The PDK used here is ASAP7 with modified .lib files: the timing, capacitance and power values were changed, while the .lef, .gds and wire RC files are unchanged. All results below are for the modified .lib, and differ from what the original PDK gives.

--- config.mk ---
export PLATFORM = asap7
export DESIGN_NAME = kgp_control_fsm_flat
export DESIGN_NICKNAME = d
export VERILOG_FILES = /design/src/rtl/kgp_control_if.sv /design/src/rtl/kgp_control_fsm.sv /design/src/flat_wrapper.sv
export SDC_FILE = /design/constraint.sdc
export NUM_CORES = 1
export LEC_CHECK = 0
export BUFFER_PORTS_ARGS = -buffer_cell BUFx2_ASAP7_75t_R
export CORE_UTILIZATION = 40
export CORNER = TC
export DETAILED_ROUTE_END_ITERATION = 7
export GPL_TIMING_DRIVEN = 0
export MAX_ROUTING_LAYER = M5
export PLACE_DENSITY = 0.7
export SYNTH_ARGS = -nofsm -noshare
export SYNTH_HDL_FRONTEND = slang
export SYNTH_SLANG_ARGS = --single-unit
export TC_NLDM_LIB_FILES = /design/modified/asap7sc7p5t_AO_RVT_TT_nldm_211120.lib /design/modified/asap7sc7p5t_INVBUF_RVT_TT_nldm_220122.lib /design/modified/asap7sc7p5t_OA_RVT_TT_nldm_211120.lib /design/modified/asap7sc7p5t_SIMPLE_RVT_TT_nldm_211120.lib /design/modified/asap7sc7p5t_SEQ_RVT_TT_nldm_220123.lib
--- constraint.sdc ---
# times in ps, capacitances in fF
create_clock -name clk -period 710 [get_ports clk]
set_clock_uncertainty 5 [all_clocks]
set_input_delay 142 -clock clk [delete_from_list [all_inputs] [get_ports clk]]
set_output_delay 142 -clock clk [all_outputs]
set_load 1 [all_outputs]
--- src/rtl/kgp_control_if.sv ---
// Handshake bundle between the KGP-RISC main control FSM and the datapath/memories.
// master = control FSM side, slave = datapath side.
interface kgp_control_if #(
    parameter int CNT_W = 16
);
    logic             start;
    logic [2:0]       opcode;
    logic             alu_zero;
    logic             imem_ready;
    logic             dmem_ready;
    logic             imem_req;
    logic             ir_write;
    logic             pc_write;
    logic [1:0]       pc_src;
    logic [2:0]       ALUOp;
    logic             alu_src;
    logic             dmem_read;
    logic             dmem_write;
    logic             reg_write;
    logic             mem_to_reg;
    logic             busy;
    logic             halted;
    logic             err;
    logic [CNT_W-1:0] retired;

    modport master (
        input  start, opcode, alu_zero, imem_ready, dmem_ready,
        output imem_req, ir_write, pc_write, pc_src, ALUOp, alu_src,
               dmem_read, dmem_write, reg_write, mem_to_reg,
               busy, halted, err, retired
    );

    modport slave (
        output start, opcode, alu_zero, imem_ready, dmem_ready,
        input  imem_req, ir_write, pc_write, pc_src, ALUOp, alu_src,
               dmem_read, dmem_write, reg_write, mem_to_reg,
               busy, halted, err, retired
    );
endinterface

--- src/rtl/kgp_control_fsm.sv ---
// Multi-cycle main control FSM for KGP-RISC: fetch/decode/exec/mem/wb sequencing,
// memory-wait timeout detection and retired-instruction counting.
module kgp_control_fsm #(
    parameter int MAX_WAIT = 15,
    parameter int CNT_W    = 16
) (
    input  logic          clk,
    input  logic          rst,
    kgp_control_if.master bus
);
    localparam int WAIT_W = $clog2(MAX_WAIT + 1);

    localparam logic [2:0] OP_R    = 3'b000;
    localparam logic [2:0] OP_ADDI = 3'b001;
    localparam logic [2:0] OP_LOGI = 3'b010;
    localparam logic [2:0] OP_LW   = 3'b011;
    localparam logic [2:0] OP_SW   = 3'b100;
    localparam logic [2:0] OP_BZ   = 3'b101;
    localparam logic [2:0] OP_J    = 3'b110;
    localparam logic [2:0] OP_HALT = 3'b111;

    typedef enum logic [3:0] {
        S_IDLE, S_FETCH, S_DECODE, S_EXEC, S_MEM, S_WB, S_JUMP, S_HALT, S_ERR
    } state_t;

    state_t             state_q, state_d;
    logic [WAIT_W-1:0]  wait_q, wait_d;
    logic [CNT_W-1:0]   retired_q, retired_d;
    logic               retire;
    logic               wait_expired;

    // The wait count holds the number of ready-low cycles already spent, so the
    // cycle that would make it MAX_WAIT is the last one tolerated.
    assign wait_expired = (wait_q == WAIT_W'(MAX_WAIT - 1));

    always_comb begin
        state_d   = state_q;
        wait_d    = wait_q;
        retired_d = retired_q;
        retire    = 1'b0;
        case (state_q)
            S_IDLE: begin
                if (bus.start) begin
                    state_d = S_FETCH;
                    wait_d  = '0;
                end
            end
            S_FETCH: begin
                if (bus.imem_ready)   state_d = S_DECODE;
                else if (wait_expired) state_d = S_ERR;
                else                   wait_d  = wait_q + 1'b1;
            end
            S_DECODE: begin
                case (bus.opcode)
                    OP_J:    state_d = S_JUMP;
                    OP_HALT: state_d = S_HALT;
                    default: state_d = S_EXEC;
                endcase
            end
            S_EXEC: begin
                case (bus.opcode)
                    OP_LW, OP_SW: begin
                        state_d = S_MEM;
                        wait_d  = '0;
                    end
                    OP_BZ:   retire  = 1'b1;
                    default: state_d = S_WB;
                endcase
            end
            S_MEM: begin
                if (bus.dmem_ready) begin
                    if (bus.opcode == OP_LW) state_d = S_WB;
                    else                     retire  = 1'b1;
                end else if (wait_expired) begin
                    state_d = S_ERR;
                end else begin
                    wait_d = wait_q + 1'b1;
                end
            end
            S_WB, S_JUMP: retire = 1'b1;
            default: state_d = state_q;
        endcase
        // Every return to FETCH other than the one out of IDLE completes an instruction.
        if (retire) begin
            state_d   = S_FETCH;
            wait_d    = '0;
            retired_d = retired_q + 1'b1;
        end
    end

    always_ff @(posedge clk) begin
        if (rst) begin
            state_q   <= S_IDLE;
            wait_q    <= '0;
            retired_q <= '0;
        end else begin
            state_q   <= state_d;
            wait_q    <= wait_d;
            retired_q <= retired_d;
        end
    end

    logic       imem_req_o, ir_write_o, pc_write_o, alu_src_o;
    logic       dmem_read_o, dmem_write_o, reg_write_o, mem_to_reg_o;
    logic [1:0] pc_src_o;
    logic [2:0] alu_op_o;

    // Decoded from the registered state; only FETCH and the BZ branch look at live inputs.
    always_comb begin
        imem_req_o   = 1'b0;
        ir_write_o   = 1'b0;
        pc_write_o   = 1'b0;
        pc_src_o     = 2'd0;
        alu_op_o     = 3'd0;
        alu_src_o    = 1'b0;
        dmem_read_o  = 1'b0;
        dmem_write_o = 1'b0;
        reg_write_o  = 1'b0;
        mem_to_reg_o = 1'b0;
        case (state_q)
            S_FETCH: begin
                imem_req_o = 1'b1;
                ir_write_o = bus.imem_ready;
                pc_write_o = bus.imem_ready;
            end
            S_EXEC: begin
                case (bus.opcode)
                    OP_ADDI:      alu_op_o = 3'd1;
                    OP_LOGI:      alu_op_o = 3'd2;
                    OP_LW, OP_SW: alu_op_o = 3'd3;
                    OP_BZ:        alu_op_o = 3'd4;
                    default:      alu_op_o = 3'd0;
                endcase
                alu_src_o = (bus.opcode == OP_ADDI) || (bus.opcode == OP_LOGI) ||
                            (bus.opcode == OP_LW)   || (bus.opcode == OP_SW);
                if (bus.opcode == OP_BZ) begin
                    pc_write_o = bus.alu_zero;
                    pc_src_o   = 2'd1;
                end
            end
            S_MEM: begin
                dmem_read_o  = (bus.opcode == OP_LW);
                dmem_write_o = (bus.opcode == OP_SW);
            end
            S_WB: begin
                reg_write_o  = 1'b1;
                mem_to_reg_o = (bus.opcode == OP_LW);
            end
            S_JUMP: begin
                pc_write_o = 1'b1;
                pc_src_o   = 2'd2;
            end
            default: ;
        endcase
    end

    assign bus.imem_req   = imem_req_o;
    assign bus.ir_write   = ir_write_o;
    assign bus.pc_write   = pc_write_o;
    assign bus.pc_src     = pc_src_o;
    assign bus.ALUOp      = alu_op_o;
    assign bus.alu_src    = alu_src_o;
    assign bus.dmem_read  = dmem_read_o;
    assign bus.dmem_write = dmem_write_o;
    assign bus.reg_write  = reg_write_o;
    assign bus.mem_to_reg = mem_to_reg_o;
    assign bus.busy       = (state_q != S_IDLE) && (state_q != S_HALT) && (state_q != S_ERR);
    assign bus.halted     = (state_q == S_HALT);
    assign bus.err        = (state_q == S_ERR);
    assign bus.retired    = retired_q;
endmodule

--- src/flat_wrapper.sv ---
// flat-port wrapper written by rule: the top's interface ports become plain ports
module kgp_control_fsm_flat 
#(
    parameter int MAX_WAIT = 15,
    parameter int CNT_W    = 16
)
  (clk, rst, bus_start, bus_opcode, bus_alu_zero, bus_imem_ready, bus_dmem_ready, bus_imem_req, bus_ir_write, bus_pc_write, bus_pc_src, bus_ALUOp, bus_alu_src, bus_dmem_read, bus_dmem_write, bus_reg_write, bus_mem_to_reg, bus_busy, bus_halted, bus_err, bus_retired);
  kgp_control_if #(.CNT_W(CNT_W)) bus_i ();
  input  logic clk;
  input  logic rst;
  input wire logic [$bits(bus_i.start)-1:0] bus_start;
  input wire logic [$bits(bus_i.opcode)-1:0] bus_opcode;
  input wire logic [$bits(bus_i.alu_zero)-1:0] bus_alu_zero;
  input wire logic [$bits(bus_i.imem_ready)-1:0] bus_imem_ready;
  input wire logic [$bits(bus_i.dmem_ready)-1:0] bus_dmem_ready;
  output wire logic [$bits(bus_i.imem_req)-1:0] bus_imem_req;
  output wire logic [$bits(bus_i.ir_write)-1:0] bus_ir_write;
  output wire logic [$bits(bus_i.pc_write)-1:0] bus_pc_write;
  output wire logic [$bits(bus_i.pc_src)-1:0] bus_pc_src;
  output wire logic [$bits(bus_i.ALUOp)-1:0] bus_ALUOp;
  output wire logic [$bits(bus_i.alu_src)-1:0] bus_alu_src;
  output wire logic [$bits(bus_i.dmem_read)-1:0] bus_dmem_read;
  output wire logic [$bits(bus_i.dmem_write)-1:0] bus_dmem_write;
  output wire logic [$bits(bus_i.reg_write)-1:0] bus_reg_write;
  output wire logic [$bits(bus_i.mem_to_reg)-1:0] bus_mem_to_reg;
  output wire logic [$bits(bus_i.busy)-1:0] bus_busy;
  output wire logic [$bits(bus_i.halted)-1:0] bus_halted;
  output wire logic [$bits(bus_i.err)-1:0] bus_err;
  output wire logic [$bits(bus_i.retired)-1:0] bus_retired;
  assign bus_i.start = bus_start;
  assign bus_i.opcode = bus_opcode;
  assign bus_i.alu_zero = bus_alu_zero;
  assign bus_i.imem_ready = bus_imem_ready;
  assign bus_i.dmem_ready = bus_dmem_ready;
  assign bus_imem_req = bus_i.imem_req;
  assign bus_ir_write = bus_i.ir_write;
  assign bus_pc_write = bus_i.pc_write;
  assign bus_pc_src = bus_i.pc_src;
  assign bus_ALUOp = bus_i.ALUOp;
  assign bus_alu_src = bus_i.alu_src;
  assign bus_dmem_read = bus_i.dmem_read;
  assign bus_dmem_write = bus_i.dmem_write;
  assign bus_reg_write = bus_i.reg_write;
  assign bus_mem_to_reg = bus_i.mem_to_reg;
  assign bus_busy = bus_i.busy;
  assign bus_halted = bus_i.halted;
  assign bus_err = bus_i.err;
  assign bus_retired = bus_i.retired;
  kgp_control_fsm #(.MAX_WAIT(MAX_WAIT), .CNT_W(CNT_W)) u_core (.clk(clk), .rst(rst), .bus(bus_i));
endmodule
--- asap7_excerpts/config.mk ---
# Some lines of asap7/config.mk
# The design's config.mk overrides what is set with ?=.
export DONT_USE_CELLS          = *x1p*_ASAP7* *xp*_ASAP7*
export DONT_USE_CELLS          += SDF* ICG*
export IO_PLACER_H             ?= M4
export IO_PLACER_V             ?= M5
export MIN_ROUTING_LAYER       ?= M2
export MIN_CLK_ROUTING_LAYER   ?= M4
export MAX_ROUTING_LAYER       ?= M7
--- asap7_excerpts/tech.lef ---
# Some lines of asap7/lef/asap7_tech_1x_201209.lef
LAYER M2
  TYPE ROUTING ;
  DIRECTION HORIZONTAL ;
  WIDTH 0.018 ;
  PITCH 0.045 0.036 ;
END M2
LAYER M3
  TYPE ROUTING ;
  DIRECTION VERTICAL ;
  PITCH 0.036 ;
  WIDTH 0.018 ;
END M3
LAYER M4
  TYPE ROUTING ;
  DIRECTION HORIZONTAL ;
  PITCH 0.048 ;
  WIDTH 0.024 ;
END M4
LAYER M5
  TYPE ROUTING ;
  DIRECTION VERTICAL ;
  PITCH 0.048 ;
  WIDTH 0.024 ;
END M5
LAYER M6
  TYPE ROUTING ;
  DIRECTION HORIZONTAL ;
  PITCH 0.064 ;
  WIDTH 0.032 ;
END M6
LAYER M7
  TYPE ROUTING ;
  DIRECTION VERTICAL ;
  PITCH 0.064 ;
  WIDTH 0.032 ;
  TYPE ROUTING ;
  DIRECTION VERTICAL ;
END M7
# Some lines of asap7/lef/asap7sc7p5t_28_R_1x_220121a.lef
SITE asap7sc7p5t
  CLASS CORE ;
  SIZE 0.054 BY 0.270 ;
END asap7sc7p5t
--- asap7_excerpts/setRC.tcl ---
# Some lines of asap7/setRC.tcl
# kohm/um and fF/um, for estimates until the routed wires are extracted.
set_layer_rc -layer M2 -resistance 4.62311E-02 -capacitance 1.84542E-01
set_layer_rc -layer M3 -resistance 3.63251E-02 -capacitance 1.53955E-01
set_layer_rc -layer M4 -resistance 2.03083E-02 -capacitance 1.89434E-01
set_layer_rc -layer M5 -resistance 1.93005E-02 -capacitance 1.71593E-01
set_layer_rc -layer M6 -resistance 1.18619E-02 -capacitance 1.76146E-01
set_layer_rc -layer M7 -resistance 1.25311E-02 -capacitance 1.47030E-01
set_wire_rc -signal -resistance 3.23151E-02 -capacitance 1.73323E-01
set_wire_rc -clock -resistance 5.13971E-02 -capacitance 1.44549E-01
--- asap7_excerpts/modified/cells.lib ---
/* Modified .lib (not the original ASAP7 values) */
/* Excerpt of the modified library that the flow read. It holds, for a selection of cell families,
   the type with the most instances after synthesis of the first run. It also covers part of the
   worst setup path after layout of the first run. Some of that path's arcs have their delay table,
   with only the index points near the path's slews and loads. Of an arc's conditions, only those
   that set its delay on the path are kept. Further tables are examples, with their first few index
   points only. Units and nominal conditions, the same in each file, are given once. Everything else
   is left out. */
/* /design/modified/asap7sc7p5t_AO_RVT_TT_nldm_211120.lib (modified) */
library (asap7sc7p5t_AO_RVT_TT_nldm_211120) {
  delay_model : table_lookup;
  capacitive_load_unit (1,ff);
  leakage_power_unit : "1pW";
  time_unit : "1ps";
  voltage_unit : "1V";
  input_threshold_pct_fall : 50;
  input_threshold_pct_rise : 50;
  nom_voltage : 0.7;
  output_threshold_pct_fall : 50;
  output_threshold_pct_rise : 50;
  slew_lower_threshold_pct_fall : 10;
  slew_lower_threshold_pct_rise : 10;
  slew_upper_threshold_pct_fall : 90;
  slew_upper_threshold_pct_rise : 90;
  lu_table_template (delay_template_7x7_x1) {
    variable_1 : input_net_transition;
    variable_2 : total_output_net_capacitance;
  }
  cell (AO21x1_ASAP7_75t_R) {
    area : 0.08748;
    leakage_power () {
      value : 65.5198;
    }
    pin (Y) {
      direction : output;
      function : "(A1 * A2) + (B)";
    }
    pin (A1) {
      direction : input;
      capacitance : 0.772875;
    }
    pin (A2) {
      direction : input;
      capacitance : 0.792328;
    }
    pin (B) {
      direction : input;
      capacitance : 0.793324;
    }
  }
  cell (AO221x1_ASAP7_75t_R) {
    area : 0.1458;
    pin (Y) {
      direction : output;
      function : "(A1 * A2) + (B1 * B2) + (C)";
      timing () {
        related_pin : "B1";
        timing_sense : positive_unate;
        timing_type : combinational;
        when : "(A1 * !A2 * B2 * !C)";
        cell_rise (delay_template_7x7_x1) {
          index_1 ("10, 20");
          index_2 ("0.72, 1.44, 2.88");
          values ( \
            "26.1924, 30.1997, 37.1112", \
            "29.6027, 33.5946, 40.5071" \
          );
        }
      }
    }
    pin (A1) {
      direction : input;
      capacitance : 0.655955;
    }
    pin (A2) {
      direction : input;
      capacitance : 0.608272;
    }
    pin (B1) {
      direction : input;
      capacitance : 0.719792;
    }
    pin (B2) {
      direction : input;
      capacitance : 0.674086;
    }
    pin (C) {
      direction : input;
      capacitance : 0.669505;
    }
  }
}
/* /design/modified/asap7sc7p5t_INVBUF_RVT_TT_nldm_220122.lib (modified) */
library (asap7sc7p5t_INVBUF_RVT_TT_nldm_211120) {
  lu_table_template (delay_template_7x7_x1) {
    variable_1 : input_net_transition;
    variable_2 : total_output_net_capacitance;
  }
  cell (BUFx2_ASAP7_75t_R) {
    area : 0.0729;
    leakage_power () {
      value : 90.0412;
    }
    pin (Y) {
      direction : output;
      function : "A";
      timing () {
        related_pin : "A";
        timing_sense : positive_unate;
        timing_type : combinational;
        cell_rise (delay_template_7x7_x1) {
          index_1 ("5, 10, 20, 40");
          index_2 ("1.44, 2.88, 5.76");
          values ( \
            "18.3388, 21.9293, 28.3994", \
            "20.2639, 23.7789, 30.3676", \
            "23.7622, 27.3011, 33.7426", \
            "29.5631, 33.2128, 39.7215" \
          );
        }
      }
    }
    pin (A) {
      direction : input;
      capacitance : 0.55565;
    }
  }
  cell (INVx1_ASAP7_75t_R) {
    area : 0.04374;
    leakage_power () {
      value : 48.6009;
    }
    pin (Y) {
      direction : output;
      function : "!A";
      timing () {
        related_pin : "A";
        timing_sense : negative_unate;
        timing_type : combinational;
        cell_rise (delay_template_7x7_x1) {
          index_1 ("5, 10");
          index_2 ("0.72, 1.44");
          values ( \
            "5.38758, 7.67618", \
            "6.7855, 9.0604" \
          );
        }
      }
    }
    pin (A) {
      direction : input;
      capacitance : 0.874098;
    }
  }
}
/* /design/modified/asap7sc7p5t_OA_RVT_TT_nldm_211120.lib (modified) */
library (asap7sc7p5t_OA_RVT_TT_nldm_211120) {
  lu_table_template (delay_template_7x7_x1) {
    variable_1 : input_net_transition;
    variable_2 : total_output_net_capacitance;
  }
  cell (OAI21x1_ASAP7_75t_R) {
    area : 0.11664;
    leakage_power () {
      value : 156.895;
    }
    pin (Y) {
      direction : output;
      function : "(!A1 * !A2) + (!B)";
      timing () {
        related_pin : "A1";
        timing_sense : negative_unate;
        timing_type : combinational;
        cell_rise (delay_template_7x7_x1) {
          index_1 ("5, 10");
          index_2 ("0.72, 1.44, 2.88");
          values ( \
            "9.81502, 12.5223, 17.8953", \
            "11.2562, 13.9907, 19.3976" \
          );
        }
      }
    }
    pin (A1) {
      direction : input;
      capacitance : 1.57961;
    }
    pin (A2) {
      direction : input;
      capacitance : 1.35255;
    }
    pin (B) {
      direction : input;
      capacitance : 1.77598;
    }
  }
}
/* /design/modified/asap7sc7p5t_SIMPLE_RVT_TT_nldm_211120.lib (modified) */
library (asap7sc7p5t_SIMPLE_RVT_TT_nldm_211120) {
  lu_table_template (delay_template_7x7_x1) {
    variable_1 : input_net_transition;
    variable_2 : total_output_net_capacitance;
  }
  power_lut_template (power_template_7x7_x1) {
    variable_1 : input_transition_time;
    variable_2 : total_output_net_capacitance;
  }
  cell (AND2x2_ASAP7_75t_R) {
    area : 0.08748;
    leakage_power () {
      value : 127.318;
    }
    pin (Y) {
      direction : output;
      function : "(A * B)";
      timing () {
        related_pin : "B";
        timing_sense : positive_unate;
        timing_type : combinational;
        cell_rise (delay_template_7x7_x1) {
          index_1 ("10, 20, 40");
          index_2 ("1.44, 2.88");
          values ( \
            "23.3566, 27.3586", \
            "26.74, 30.7125", \
            "32.396, 36.4656" \
          );
        }
      }
      internal_power () {
        related_pin : "B";
        rise_power (power_template_7x7_x1) {
          index_1 ("5, 10");
          index_2 ("1.44, 2.88");
          values ( \
            "0.201362, 0.210478", \
            "0.197472, 0.206488" \
          );
        }
      }
    }
    pin (A) {
      direction : input;
      capacitance : 0.63799;
    }
    pin (B) {
      direction : input;
      capacitance : 0.694745;
    }
  }
  cell (AND5x2_ASAP7_75t_R) {
    area : 0.2916;
    pin (Y) {
      direction : output;
      function : "(A * B * C * D * E)";
      timing () {
        related_pin : "E";
        timing_sense : positive_unate;
        timing_type : combinational;
        cell_rise (delay_template_7x7_x1) {
          index_1 ("10, 20");
          index_2 ("5.76, 11.52");
          values ( \
            "56.407, 70.9754", \
            "58.5068, 73.0762" \
          );
        }
      }
    }
    pin (A) {
      direction : input;
      capacitance : 1.31659;
    }
    pin (B) {
      direction : input;
      capacitance : 1.25264;
    }
    pin (C) {
      direction : input;
      capacitance : 1.29072;
    }
    pin (D) {
      direction : input;
      capacitance : 1.25086;
    }
    pin (E) {
      direction : input;
      capacitance : 1.23411;
    }
  }
  cell (NAND2x1_ASAP7_75t_R) {
    area : 0.08748;
    leakage_power () {
      value : 75.7255;
    }
    pin (Y) {
      direction : output;
      function : "(!A) + (!B)";
      timing () {
        related_pin : "A";
        timing_sense : negative_unate;
        timing_type : combinational;
        cell_rise (delay_template_7x7_x1) {
          index_1 ("5, 10, 20");
          index_2 ("0.72, 1.44, 2.88");
          values ( \
            "8.19791, 10.5396, 15.107", \
            "9.55307, 11.9717, 16.5238", \
            "12.4431, 14.8161, 19.4246" \
          );
        }
      }
    }
    pin (A) {
      direction : input;
      capacitance : 1.109;
    }
    pin (B) {
      direction : input;
      capacitance : 1.10917;
    }
  }
  cell (NOR2x1_ASAP7_75t_R) {
    area : 0.08748;
    leakage_power () {
      value : 56.6233;
    }
    pin (Y) {
      direction : output;
      function : "(!A * !B)";
      timing () {
        related_pin : "A";
        timing_sense : negative_unate;
        timing_type : combinational;
        cell_rise (delay_template_7x7_x1) {
          index_1 ("5, 10, 20");
          index_2 ("0.72, 1.44, 2.88");
          values ( \
            "9.21118, 11.9957, 17.4812", \
            "10.7035, 13.51, 19.024", \
            "13.0728, 16.1957, 21.7393" \
          );
        }
      }
    }
    pin (A) {
      direction : input;
      capacitance : 1.02139;
    }
    pin (B) {
      direction : input;
      capacitance : 1.03752;
    }
  }
  cell (OR3x1_ASAP7_75t_R) {
    area : 0.08748;
    leakage_power () {
      value : 58.284;
    }
    pin (Y) {
      direction : output;
      function : "(A) + (B) + (C)";
      timing () {
        related_pin : "A";
        timing_sense : positive_unate;
        timing_type : combinational;
        cell_rise (delay_template_7x7_x1) {
          index_1 ("5, 10");
          index_2 ("0.72, 1.44, 2.88");
          values ( \
            "12.5064, 15.3831, 20.8499", \
            "14.0816, 16.9528, 22.4282" \
          );
        }
      }
    }
    pin (A) {
      direction : input;
      capacitance : 0.627;
    }
    pin (B) {
      direction : input;
      capacitance : 0.586246;
    }
    pin (C) {
      direction : input;
      capacitance : 0.586549;
    }
  }
  cell (XNOR2x2_ASAP7_75t_R) {
    area : 0.16038;
    leakage_power () {
      value : 149.018;
    }
    pin (Y) {
      direction : output;
      function : "(A * B) + (!A * !B)";
      timing () {
        related_pin : "A";
        timing_sense : positive_unate;
        timing_type : combinational;
        when : "B";
        cell_rise (delay_template_7x7_x1) {
          index_1 ("5, 10, 20");
          index_2 ("1.44, 2.88, 5.76");
          values ( \
            "17.8753, 20.892, 26.0726", \
            "18.8178, 21.8341, 27.0158", \
            "20.6529, 23.6592, 28.8216" \
          );
        }
      }
      internal_power () {
        related_pin : "B";
        when : "!A";
        rise_power (power_template_7x7_x1) {
          index_1 ("5, 10");
          index_2 ("1.44, 2.88, 5.76");
          values ( \
            "0.465206, 0.472653, 0.479969", \
            "0.461445, 0.468583, 0.475632" \
          );
        }
      }
    }
    pin (A) {
      direction : input;
      capacitance : 1.20609;
    }
    pin (B) {
      direction : input;
      capacitance : 1.16603;
    }
  }
}
/* /design/modified/asap7sc7p5t_SEQ_RVT_TT_nldm_220123.lib (modified) */
library (asap7sc7p5t_SEQ_RVT_TT_nldm_220123) {
  lu_table_template (delay_template_7x7) {
    variable_1 : input_net_transition;
    variable_2 : total_output_net_capacitance;
  }
  power_lut_template (passive_power_template_7x1) {
    variable_1 : input_transition_time;
  }
  cell (DFFHQNx1_ASAP7_75t_R) {
    area : 0.2916;
    leakage_power () {
      value : 135.545;
    }
    pin (QN) {
      direction : output;
      function : "IQN";
      timing () {
        related_pin : "CLK";
        timing_sense : non_unate;
        timing_type : rising_edge;
        cell_rise (delay_template_7x7) {
          index_1 ("5, 10, 20");
          index_2 ("0.72, 1.44");
          values ( \
            "46.8856, 51.7585", \
            "48.6113, 53.4897", \
            "51.8696, 56.7494" \
          );
        }
      }
    }
    pin (CLK) {
      direction : input;
      capacitance : 0.479483;
      internal_power () {
        when : "(!D * !QN)";
        fall_power (passive_power_template_7x1) {
          index_1 ("5, 10");
          values ( \
            "0.992738, 0.986801" \
          );
        }
      }
    }
    pin (D) {
      direction : input;
      capacitance : 0.56441;
    }
    ff (IQN,IQNN) {
      clocked_on : "CLK";
      next_state : "!D";
    }
  }
}
The following results are with the modified .lib, not the original.
Word level (Yosys, flattened, before mapping):

Cells that the tools add are included.

* bits in registers: 24
* bits of input ports: 9
* memory bits (writable): 0
* ROM bits: 0
* memories kept: 0
* output and inout port bits: 32
* bits in latches: 0

* shift-type cells: 0
* bitwise logic cells: 0
* reductions and logical operators: 16
* equal/unequal tests: 27
* divide/modulo/power cells: 0
* $lt $le $gt $ge: 0
* multipliers: 0
* add/sub/neg operators: 2
* mux-type cells: 32

Operators with widths (count)
* 2-to-1 mux 4 bit: 10
* case mux 4 bit (5 select lines): 1
* adder 16 x 1 -> 16 bit, second input constant: 1
* == test 4 x 3 -> 1 bit, second input constant: 4
* case mux 4 bit (4 select lines): 1
* 2-to-1 mux 1 bit: 13
* == test 3 bit, second input constant: 4
* case mux 3 bit (4 select lines): 1
* != test 2 bit, second input constant: 5
* != test 3 x 2 -> 1 bit, second input constant: 3
* == test 4 x 2 -> 1 bit, second input constant: 2
* == test 4 bit, second input constant: 2
* case mux 4 bit (2 select lines): 1
* AND reduction 4 bit: 2
* nonzero test 4 bit: 2
* == test 3 x 2 -> 1 bit, second input constant: 2
* case mux 1 bit (3 select lines): 2
* case mux 3 bit (2 select lines): 1
* nonzero test 6 bit: 1
* OR reduction 2 bit: 3
* AND reduction 5 bit: 1
* nonzero test 5 bit: 1
* adder 4 x 1 -> 4 bit, second input constant: 1
* == test 4 x 1 -> 1 bit, second input constant: 1
* other kinds (9): 12

Depth between registers and ports, before layout:

Gate-level depths: netlist of the first run.

* depth after elaboration: 6
* depth in mapped cells: 8
* mapped depth without buffers: 6

Least setup slack after synthesis of the first run:

Ideal clock, no wire load.

* kind: in2out
* start point: in bus_opcode[0]
* end point: out bus_pc_write
* slack: 292.3 ps
* arrival: 270.7 ps
* stages on the path: 4
* required time: 563.0 ps
* cell sequence: AND2x2 -> AND5x2 -> AND2x2 -> AO221x1

* word-level cells in the longest chain between the ends: 3

RTL lines
* start: declaration: RTL line flat_wrapper.sv:12 `input wire logic [$bits(bus_i.opcode)-1:0] bus_opcode;`
* == test 3 bit: RTL line kgp_control_fsm.sv:136 `if (bus.opcode == OP_BZ) begin`
* 2-to-1 mux 1 bit: RTL line kgp_control_fsm.sv:136
* case mux 1 bit (3 select lines): RTL line kgp_control_fsm.sv:120 `case (state_q)`
* end: declaration: RTL line flat_wrapper.sv:18 `output wire logic [$bits(bus_i.pc_write)-1:0] bus_pc_write;`

No other way between the ends.

Final worst setup path of the first run:

* start point: in bus_opcode[2]
* end point: out bus_pc_write

Same word-level chain as after synthesis.

The excerpt's cells in the synthesized netlist of the first run:

Cells by type
* INVx1: count 31, total area 1.356 sq um
* DFFHQNx1: count 24, total area 6.998 sq um
* AND2x2: count 23, total area 2.012 sq um
* OR3x1: count 12, total area 1.050 sq um
* XNOR2x2: count 9, total area 1.443 sq um
* NAND2x1: count 8, total area 0.700 sq um
* BUFx2: count 8, total area 0.583 sq um
* OAI21x1: count 7, total area 0.816 sq um
* NOR2x1: count 6, total area 0.525 sq um
* AO21x1: count 4, total area 0.350 sq um
* AO221x1: count 2, total area 0.292 sq um
* AND5x2: count 1, total area 0.292 sq um
* types not in the excerpt (20): count 73, total area 7.917 sq um
* total: count 208, total area 24.334 sq um

Slew, load and delay along the final worst setup path of the first run:

Loads are pin plus wire capacitance. Wire resistance can move a delay away from a plain table lookup.

* kind: in2out
* input arrival: 142.0 ps

Arcs
* BUFx2: pins A->Y, edge in and out rise->rise, input wire delay 0.0 ps, slew at the input 0.1 ps, fanout 6, load capacitance 5.15 fF, arc delay 24.9 ps, output arrival 167.0 ps
* AND2x2: pins B->Y, edge in and out rise->rise, input wire delay 0.4 ps, slew at the input 29.2 ps, fanout 1, load capacitance 1.27 fF, arc delay 28.8 ps, output arrival 196.2 ps
* AND5x2: pins E->Y, edge in and out rise->rise, input wire delay 0.1 ps, slew at the input 12.6 ps, fanout 3, load capacitance 2.88 fF, arc delay 49.6 ps, output arrival 245.9 ps
* AND2x2: pins B->Y, edge in and out rise->rise, input wire delay 0.1 ps, slew at the input 25.5 ps, fanout 3, load capacitance 2.35 fF, arc delay 30.7 ps, output arrival 276.7 ps
* AO221x1: pins B1->Y, edge in and out rise->rise, input wire delay 0.4 ps, slew at the input 18.1 ps, fanout 1, load capacitance 0.62 fF, arc delay 28.4 ps, output arrival 305.5 ps
* BUFx2: pins A->Y, edge in and out rise->rise, input wire delay 0.0 ps, slew at the input 13.5 ps, fanout 1, load capacitance 1.16 fF, arc delay 20.8 ps, output arrival 326.3 ps

* arrival: 326.4 ps
* required time: 563.0 ps
* slack: 236.6 ps

The following results are with the modified .lib, not the original.
==> impl_metrics.py, run 1 <==
metrics = {
    "cts": {
        "cts_max_level": 1,
        "cts_tree": "done",
        "cts.sinks": 24,
        "ctsLongestPathBuffers": 2,
        "path_clk_slew_ps": 49,
        "holdBufCountCts": 0,
        "post_cts_resized": 0,
        "cts_root_buf": "BUFx2",
        "cts_setup_buffers": 0,
        "insertion_delay_ps": 56,
        "cts_inserted_buffers": 3,
    },
    "pwr": {
        "power_mw": 0.143,
        "power.leakage_nw": 21.2,
        "powerDensity_nw_per_um2": 4890,
        "ir_worst_vdd_uv": 980,
    },
    "yosys": {
        "synth_comb_area_leader": "simple AND/OR/NAND/NOR gates",
        "synth_area_um2": 24.3,
        "yosysTopAreaCell": "DFFHQNx1",
        "syn_nets": 217,
        "seq_area_frac_synth_pct": 28.8,
        "yosysMostFrequentCell": "INVx1",
        "synth.top_cell.area_share_pct": 28.8,
        "syn_area_per_cell_um2": 0.117,
        "synth-seq-cells": 24,
        "yosys_warnings": 1,
        "yosys.area_share.simple_pct": 39.9,
        "synth_commonest_cells": "INVx1 (31), DFFHQNx1 (24), AND2x2 (23)",
        "synth_compound_area_share_pct": 14.5,
        "synthDistinctLibCells": 32,
        "synth-main-ff-cell": "DFFHQNx1",
        "synth_fa_ha_area_share_pct": 0,
        "synth_xor_area_share_pct": 6.59,
        "synthCells": 208,
        "yosys-top-cells-area": "DFFHQNx1 (29%), AND2x2 (8.3%), AND3x1 (6.8%), XNOR2x2 (5.9%), INVx1 (5.6%)",
        "synth_async_sr_flop_share_pct": 0,
    },
    "sta": {
        "hold_viol": 0,
        "worstMarginPinSlew_ps": 96.2,
        "max_freq_ghz": 2.11,
        "slew_violations": 0,
        "finalCritPeriodShare_pct": 66.7,
        "period_needed_ps": 473,
        "finalSetupViolations": 0,
        "rsz0062_at_grt": "false",
        "worst_slew_margin_rel_pct": 69.9,
        "whs_ps": 65.8,
        "setup-tns-final_ps": 0,
    },
    "critical_path": {
        "crit_arrival_ps": 326,
        "path_class": "input pin to output pin",
        "rrSetupSlack_ps": 332,
        "cp.required_ps": 563,
        "worst_r2r_path_depth": 8,
        "worstSetupEndpointType": "output pin",
        "critPathLaunchType": "input pin",
        "reg2reg_to": "u_core.bus.retired[14]",
        "r2r-start": "u_core.state_q[1]",
        "crit_fanout": 6,
    },
    "run": {
        "drv_cap": 0,
    },
    "routing": {
        "wl_m2_um": 205,
        "m4_length_um": 24,
        "vias": 1930,
        "m3_length_um": 228,
        "route.detailed.drc": 0,
        "drtIter0Drc": 36,
        "wl_per_cell_um": 1.57,
        "post_drt_via_cell_ratio": 6.27,
        "drtAntennaViolNets": 0,
        "drtPass1Iterations": 3,
        "routed_wl_um": 483,
    },
    "global_routing": {
        "grt_use_total_pct": 8.00,
        "grt-busiest-layer": "M2",
        "grt_max_degree": 15,
        "global_route.usage.m4_pct": 1.42,
        "gr-usage-m3_pct": 11.8,
        "overflow": 0,
        "use_m2_pct": 14.0,
        "grt_pass1_wl_um": 790,
        "grt_pass1_vias": 1826,
    },
    "die": {
        "die-width_um": 9.80,
        "design.core.area_um2": 58.4,
        "io_pins": 41,
        "die_y_um": 9.80,
        "start_util_pct": 41.7,
        "rows": 28,
        "dieArea_um2": 96.0,
    },
    "min_path": {
        "hold_path_startpoint": "u_core.bus.retired[14]",
        "min_to": "u_core.bus.retired[14]",
        "holdCritPathClass": "flip-flop to flip-flop",
        "whs_path_depth": 2,
    },
    "layout": {
        "fin_util_pct": 50.0,
        "nFillCells": 341,
        "area_growth_pct": 19.8,
        "fin_nets": 262,
        "seqCellArea_um2": 7.00,
        "multi_input_area_um2": 14.8,
        "final_layout_size_suffix_gt1_share_pct": 43.7,
        "n_antenna_cell": 0,
    },
    "placed_design": {
        "io_buffers": 40,
        "hpwl_um": 374,
        "place.gp.congestion": 0.578,
    },
    "outcome": {
        "outcome": "finished clean",
    },
}
area by class of cell:
cell class                 count  area share, %
timing repair buffer          40           10.0
inverter                      33           5.05
clock inverter                 1          0.200
multi-input combinational    140           50.9
buffer                        11           3.50
clock buffer                   3          0.750
tap                           56           5.60
sequential                    24           24.0
kinds of logic after synthesis:
family / count (synthesis)
buffers and inverters: 44
DFF: 24
and+or+nand+nor: 101
AOI/OAI and AO/OA: 29
xor gates and xnor gates: 10
placed cells by master, fill, tap and decap left out, types with 2 or more instances in the layout:
cell type | synthesis | layout
AO21x1 | 4 | 4
INVx2 | 2 | 3
OR5x1 | 5 | 5
BUFx2 | 8 | 51
AO221x1 | 2 | 2
INVx1 | 31 | 31
OR3x1 | 12 | 12
AO32x1 | 3 | 3
OR4x1 | 10 | 10
NAND2x1 | 8 | 8
OR2x2 | 5 | 5
AND5x1 | 2 | 2
OA31x2 | 2 | 2
OA211x2 | 3 | 3
OAI21x1 | 7 | 7
OA21x2 | 6 | 6
AND3x1 | 19 | 19
AND2x2 | 23 | 23
DFFHQNx1 | 24 | 24
NOR2x1 | 6 | 6
AND4x1 | 5 | 5
BUFx6f | 3 | 3
XNOR2x2 | 9 | 9
power by group:
part           total [mW]  internal (mW)  switching (mW)
combinational      0.0478         0.0233          0.0244
clock              0.0203        0.00739          0.0129
sequential         0.0747         0.0731         0.00153
metrics by stage:
| step | std cells | area, um^2 | worst slack, ps |
|---|---|---|---|
| detailed placement | 304 | 28.9 | 238 |
| floorplan | 208 | 24.3 | 292 |
| finish | 308 | 29.2 | 237 |
| global placement | 304 | 28.9 | 238 |
| CTS | 308 | 29.2 | 237 |
| global route | 308 | 29.2 | 234 |
registers in the layout, summed over array words and instances (netlist names):
register	count
u_core.wait_q	4
u_core.state_q	4
u_core.bus.retired	16
worst max path at each step:
stage | startpoint | to | slack (ps) | cells after the start
final | bus_opcode[2] | bus_pc_write | 237 | 6
after global placement | bus_opcode[2] | bus_pc_write | 238 | 6
after detailed placement | bus_opcode[2] | bus_pc_write | 238 | 6
after floorplan | bus_opcode[0] | bus_pc_write | 292 | 4
after global routing | bus_opcode[2] | bus_pc_write | 234 | 6
after CTS | bus_opcode[2] | bus_pc_write | 237 | 6
critical path: stages:
cell and delay (ps):
BUFx2 25, AND2x2 29, AND5x2 50, AND2x2 31, AO221x1 28, BUFx2 21
per-layer routing:
metal / vias to the layer above / part of all wire, %
M1: 803 / -
M6: 0 / 0
M5: 0 / 4.8
M3: 90 / 47
M2: 1009 / 42
M7: - / 0
M4: 28 / 5.0
No activity file was read; power rests on OpenSTA's default activity.
==> inputs of run 2 (changes only) <==
Settings changed: PLACE_DENSITY 0.7 to 0.72.
Clock period 710 ps to 410 ps, I/O delays scaled along.
The following results are with the modified .lib, not the original.
==> run 2 against run 1 <==
Via count shrank 1.6%. Combinational power grew 72%. Setup slack lost 220 ps. Sequential power grew 73%. Largest power group unchanged. Highest routed layer unchanged.
==> impl_metrics.py, run 2 (synthesis gave the netlist of run 1 again) <==
metrics = {
    "cts": {
        "cts_root_buf": "BUFx2",
        "holdBufCountCts": 0,
        "post_cts_resized": 0,
        "cts_setup_buffers": 0,
        "cts_tree": "done",
        "path_clk_slew_ps": 48,
        "ctsLongestPathBuffers": 2,
        "cts.sinks": 24,
        "cts_inserted_buffers": 3,
        "insertion_delay_ps": 55,
        "cts_max_level": 1,
    },
    "routing": {
        "route.detailed.drc": 0,
        "wl_per_cell_um": 1.52,
        "drtIter0Drc": 33,
        "routed_wl_um": 468,
        "wl_m2_um": 202,
        "drtPass1Iterations": 3,
        "drtAntennaViolNets": 0,
        "top_layer_used": "M5",
        "post_drt_via_cell_ratio": 6.17,
        "m3_length_um": 218,
        "vias": 1899,
        "m4_length_um": 24,
    },
    "sta": {
        "rsz0062_at_grt": "false",
        "slew_violations": 0,
        "worst_slew_margin_rel_pct": 70.3,
        "period_needed_ps": 398,
        "worstMarginPinSlew_ps": 95.1,
        "whs_ps": 58.4,
        "finalCritPeriodShare_pct": 97.0,
        "hold_viol": 0,
        "max_freq_ghz": 2.51,
        "setup-tns-final_ps": 0,
        "finalSetupViolations": 0,
    },
    "die": {
        "die_y_um": 9.80,
        "dieArea_um2": 96.0,
        "io_pins": 41,
        "rows": 28,
        "design.core.area_um2": 58.4,
        "die-width_um": 9.80,
        "start_util_pct": 41.7,
    },
    "critical_path": {
        "cpPeakStageDelay_ps": 77,
        "crit_buf_inv": 3,
        "crit_fanout": 10,
        "slowest_stage": "DFFHQNx1",
        "cp.required_ps": 323,
        "critPathLaunchType": "flip-flop",
        "crit_chain": "BUFx2 -> AND4x1 -> BUFx2 -> AO221x1 -> BUFx2",
        "path_class": "flip-flop to output pin",
        "cp_top_family": "buffers and inverters",
        "path_common_cell": "BUFx2",
        "crit_arrival_ps": 311,
        "worstSetupEndpointType": "output pin",
    },
    "pwr": {
        "power.leakage_nw": 21.2,
        "ir_worst_vdd_uv": 2100,
        "powerDensity_nw_per_um2": 8490,
        "power_mw": 0.247,
    },
    "layout": {
        "fin_nets": 262,
        "mostFrequentLayoutCells": "BUFx2 (51), INVx1 (31), DFFHQNx1 (24)",
        "final_cell_area_um2": 29.2,
        "fin_util_pct": 50.0,
        "area_growth_pct": 19.8,
        "final_layout_size_suffix_gt1_share_pct": 43.7,
        "final_common_cell": "BUFx2",
        "nFillCells": 334,
        "n_antenna_cell": 0,
        "largest_register_ffs": 16,
    },
    "global_routing": {
        "grt_max_degree": 15,
        "grt_use_total_pct": 7.77,
        "grt_pass1_vias": 1786,
        "grt_pass1_wl_um": 770,
        "overflow": 0,
    },
    "run": {
        "drv_cap": 0,
    },
    "placed_design": {
        "place.gp.congestion": 0.560,
        "hpwl_um": 366,
        "io_buffers": 40,
        "place_area_um2": 28.9,
    },
    "min_path": {
        "holdCritPathClass": "input pin to flip-flop",
    },
    "outcome": {
        "outcome": "finished clean",
    },
}
run 2: cell counts in the layout (fill, tap and decap cells not counted):
No cell type changed its count.
run 2: where the power goes:
| group | total [mW] | internal (mW) | switching [mW] |
|---|---|---|---|
| clock network | 0.0357 | 0.0128 | 0.0229 |
| logic | 0.0824 | 0.0404 | 0.0420 |
| registers | 0.129 | 0.127 | 0.00268 |
| total | 0.247 | 0.180 | 0.0675 |
run 2: routing by layer:
layer | vias to the layer above | global-route usage (%)
M3 | 83 | 11.7
M1 | 803 | -
M2 | 983 | 13.6
M6 | 0 | -
M4 | 30 | 1.13
M5 | 0 | 2.58
M7 | - | -
run 2: worst min-delay path: cells and delay by family:
family	cells	cell delay, ps
buffers and inverters	2	34
and+or+nand+nor	1	24
run 2: cell type report:
cell class / count / area, um^2 / share of cell area (%)
multi-input cells: 140 / 14.8 / 50.9
flip-flops and latches: 24 / 7.00 / 24.0
repair buffers: 40 / 2.92 / 10.0
well taps: 56 / 1.63 / 5.60
inverters: 33 / 1.47 / 5.05
plain buffers: 11 / 1.02 / 3.50
clock buffers: 3 / 0.219 / 0.750
clock inverters: 1 / 0.0583 / 0.200
run 2: worst paths after layout:
path	start	to	slack, ps	cells past startpoint
worst max-delay path	u_core.state_q[3]	bus_pc_write	12	5
worst max register to register	u_core.state_q[1]	u_core.bus.retired[14]	30	8
worst min-delay path	rst	u_core.bus.retired[2]	58	3
worst min register to register	u_core.bus.retired[14]	u_core.bus.retired[14]	66	2
run 2: metrics by stage:
stage | worst slack, ps | instances
after floorplan | 56.5 | 208
after global placement | 4.20 | 304
after detailed placement | 3.17 | 304
after CTS | 12.2 | 308
after global routing | 4.46 | 308
final | 12.2 | 308
==> inputs of run 3 (changes only) <==
Settings changed: PLACE_DENSITY 0.72 to 0.65, SETUP_SLACK_MARGIN from default to 10.0.
The following results are with the modified .lib, not the original.
==> run 3 against run 2 <==
Die area is the same. Critical path type unchanged. Sequential power about the same. Global-route usage is 0.27 points higher.
==> impl_metrics.py, run 3 (synthesis gave the netlist of run 1 again) <==
metrics = {
    "die": {
        "io_pins": 41,
        "dieArea_um2": 96.0,
        "design.core.area_um2": 58.4,
        "die-width_um": 9.80,
        "start_util_pct": 41.7,
        "die_y_um": 9.80,
        "rows": 28,
    },
    "placed_design": {
        "place.gp.congestion": 0.551,
        "hpwl_um": 369,
        "place_inst": 304,
        "io_buffers": 40,
    },
    "critical_path": {
        "cp.required_ps": 323,
        "path_class": "flip-flop to output pin",
        "worstSetupEndpointType": "output pin",
        "r2r-start": "u_core.state_q[1]",
        "rrSetupSlack_ps": 34,
        "worst_r2r_path_depth": 8,
        "cp-startpoint": "u_core.state_q[1]",
        "crit_arrival_ps": 302,
        "crit_fanout": 10,
        "critPathLaunchType": "flip-flop",
        "reg2reg_to": "u_core.bus.retired[14]",
    },
    "min_path": {
        "whs_path_depth": 3,
        "holdCritPathClass": "input pin to flip-flop",
        "min_to": "u_core.bus.retired[13]",
        "hold_path_startpoint": "rst",
    },
    "sta": {
        "finalSetupViolations": 0,
        "finalCritPeriodShare_pct": 94.8,
        "setup-tns-final_ps": 0,
        "worstMarginPinSlew_ps": 97.1,
        "slew_violations": 0,
        "hold_viol": 0,
        "whs_ps": 61.6,
        "rsz0062_at_grt": "false",
        "period_needed_ps": 389,
        "worst_slew_margin_rel_pct": 69.6,
        "max_freq_ghz": 2.57,
    },
    "routing": {
        "route.detailed.drc": 0,
        "wl_per_cell_um": 1.56,
        "drtPass1Iterations": 4,
        "drtIter0Drc": 39,
        "drtAntennaViolNets": 0,
        "routed_wl_um": 481,
        "vias": 1925,
        "post_drt_via_cell_ratio": 6.25,
    },
    "pwr": {
        "power_frac_seq_pct": 50.2,
        "powerDensity_nw_per_um2": 8790,
        "comb_power_share_pct": 32.1,
        "ir_worst_vdd_uv": 2570,
        "p_int_mw": 0.191,
        "switching_share_pct": 25.7,
        "power.leakage_nw": 21.4,
        "power.switching_mw": 0.0662,
        "p_clk_share_pct": 17.7,
    },
    "global_routing": {
        "grt_use_total_pct": 8.05,
        "overflow": 0,
        "grt_max_degree": 14,
        "grt_pass1_vias": 1812,
        "grt_pass1_wl_um": 804,
    },
    "layout": {
        "mostFrequentLayoutCells": "BUFx2 (50), INVx1 (31), DFFHQNx1 (24)",
        "area_growth_pct": 20.4,
        "stdcell_count": 308,
        "final_common_cell": "BUFx2",
        "n_antenna_cell": 0,
        "fin_nets": 262,
        "largest_register_ffs": 16,
        "final_layout_size_suffix_gt1_share_pct": 43.7,
    },
    "cts": {
        "cts_max_level": 1,
        "cts_setup_buffers": 0,
        "insertion_delay_ps": 54,
        "path_clk_slew_ps": 46,
        "cts_inserted_buffers": 3,
        "holdBufCountCts": 0,
        "cts_root_buf": "BUFx2",
        "cts.sinks": 24,
        "ctsLongestPathBuffers": 2,
        "cts_tree": "done",
    },
    "outcome": {
        "outcome": "finished clean",
    },
    "run": {
        "drv_cap": 0,
    },
}
run 3: area by class of cell:
class,count,area (um^2)
Fill cell,355,29.1
Multi-Input combinational cell,140,14.8
Sequential cell,24,7.00
Timing Repair Buffer,40,2.92
Tap cell,56,1.63
Inverter,33,1.47
Buffer,11,1.04
Clock buffer,4,0.394
run 3: how the worst max path moves through the flow:
| stage | endpoint | slack [ps] | depth (start not counted) |
|---|---|---|---|
| finish | bus_pc_write | 21 | 6 |
| global route | bus_pc_write | 12 | 6 |
| CTS | bus_pc_write | 13 | 5 |
| detailed placement | u_core.bus.retired[14] | 1 | 8 |
| global placement | u_core.bus.retired[14] | 2 | 8 |
| floorplan | u_core.bus.retired[14] | 57 | 7 |
run 3: power groups by stage:
| stage | registers (mW) | logic, mW | clock network (mW) |
|---|---|---|---|
| 6_report | 0.129 | 0.0825 | 0.0456 |
| 5_1_grt | 0.129 | 0.0860 | 0.0477 |
| 4_1_cts | 0.129 | 0.0827 | 0.0466 |
| 3_5_place_dp | 0.135 | 0.0825 | 0 |
| 3_3_place_gp | 0.135 | 0.0825 | 0 |
| 2_1_floorplan | 0.135 | 0.0687 | 0 |
run 3: what timing repair did:
item                                    in CTS  in global routing
hold endpoints to repair                     0                  0
gates resized for setup                      0                  1
endpoints found under the setup margin       0                  2
run 3: worst max-delay path: stages (launching register included):
cell and delay (ps):
DFFHQNx1 69, BUFx6f 32, INVx2 14, AND5x2 51
AND2x2 30, AO221x1 28, BUFx2 21
run 3: layer usage:
metal	wire, um	part of all wire [%]	track usage, %	vias to the layer above
M7	0	0	-	-
M6	0	0	-	0
M5	19	4.0	2.05	0
M4	19	4.0	1.21	27
M3	233	48	12.1	81
M2	209	43	14.5	1014
M1	-	-	-	803
run 3: per-stage QoR:
stage	util [%]	setup WS, ps	instance area (um^2)	total power [mW]
2_1_floorplan	-	56.5	24.3	0.204
3_3_place_gp	49.5	2.27	28.9	0.218
3_5_place_dp	49.5	1.26	28.9	0.218
4_1_cts	50.1	12.7	29.3	0.258
5_1_grt	50.2	12.1	29.3	0.263
6_report	50.2	21.4	29.3	0.257
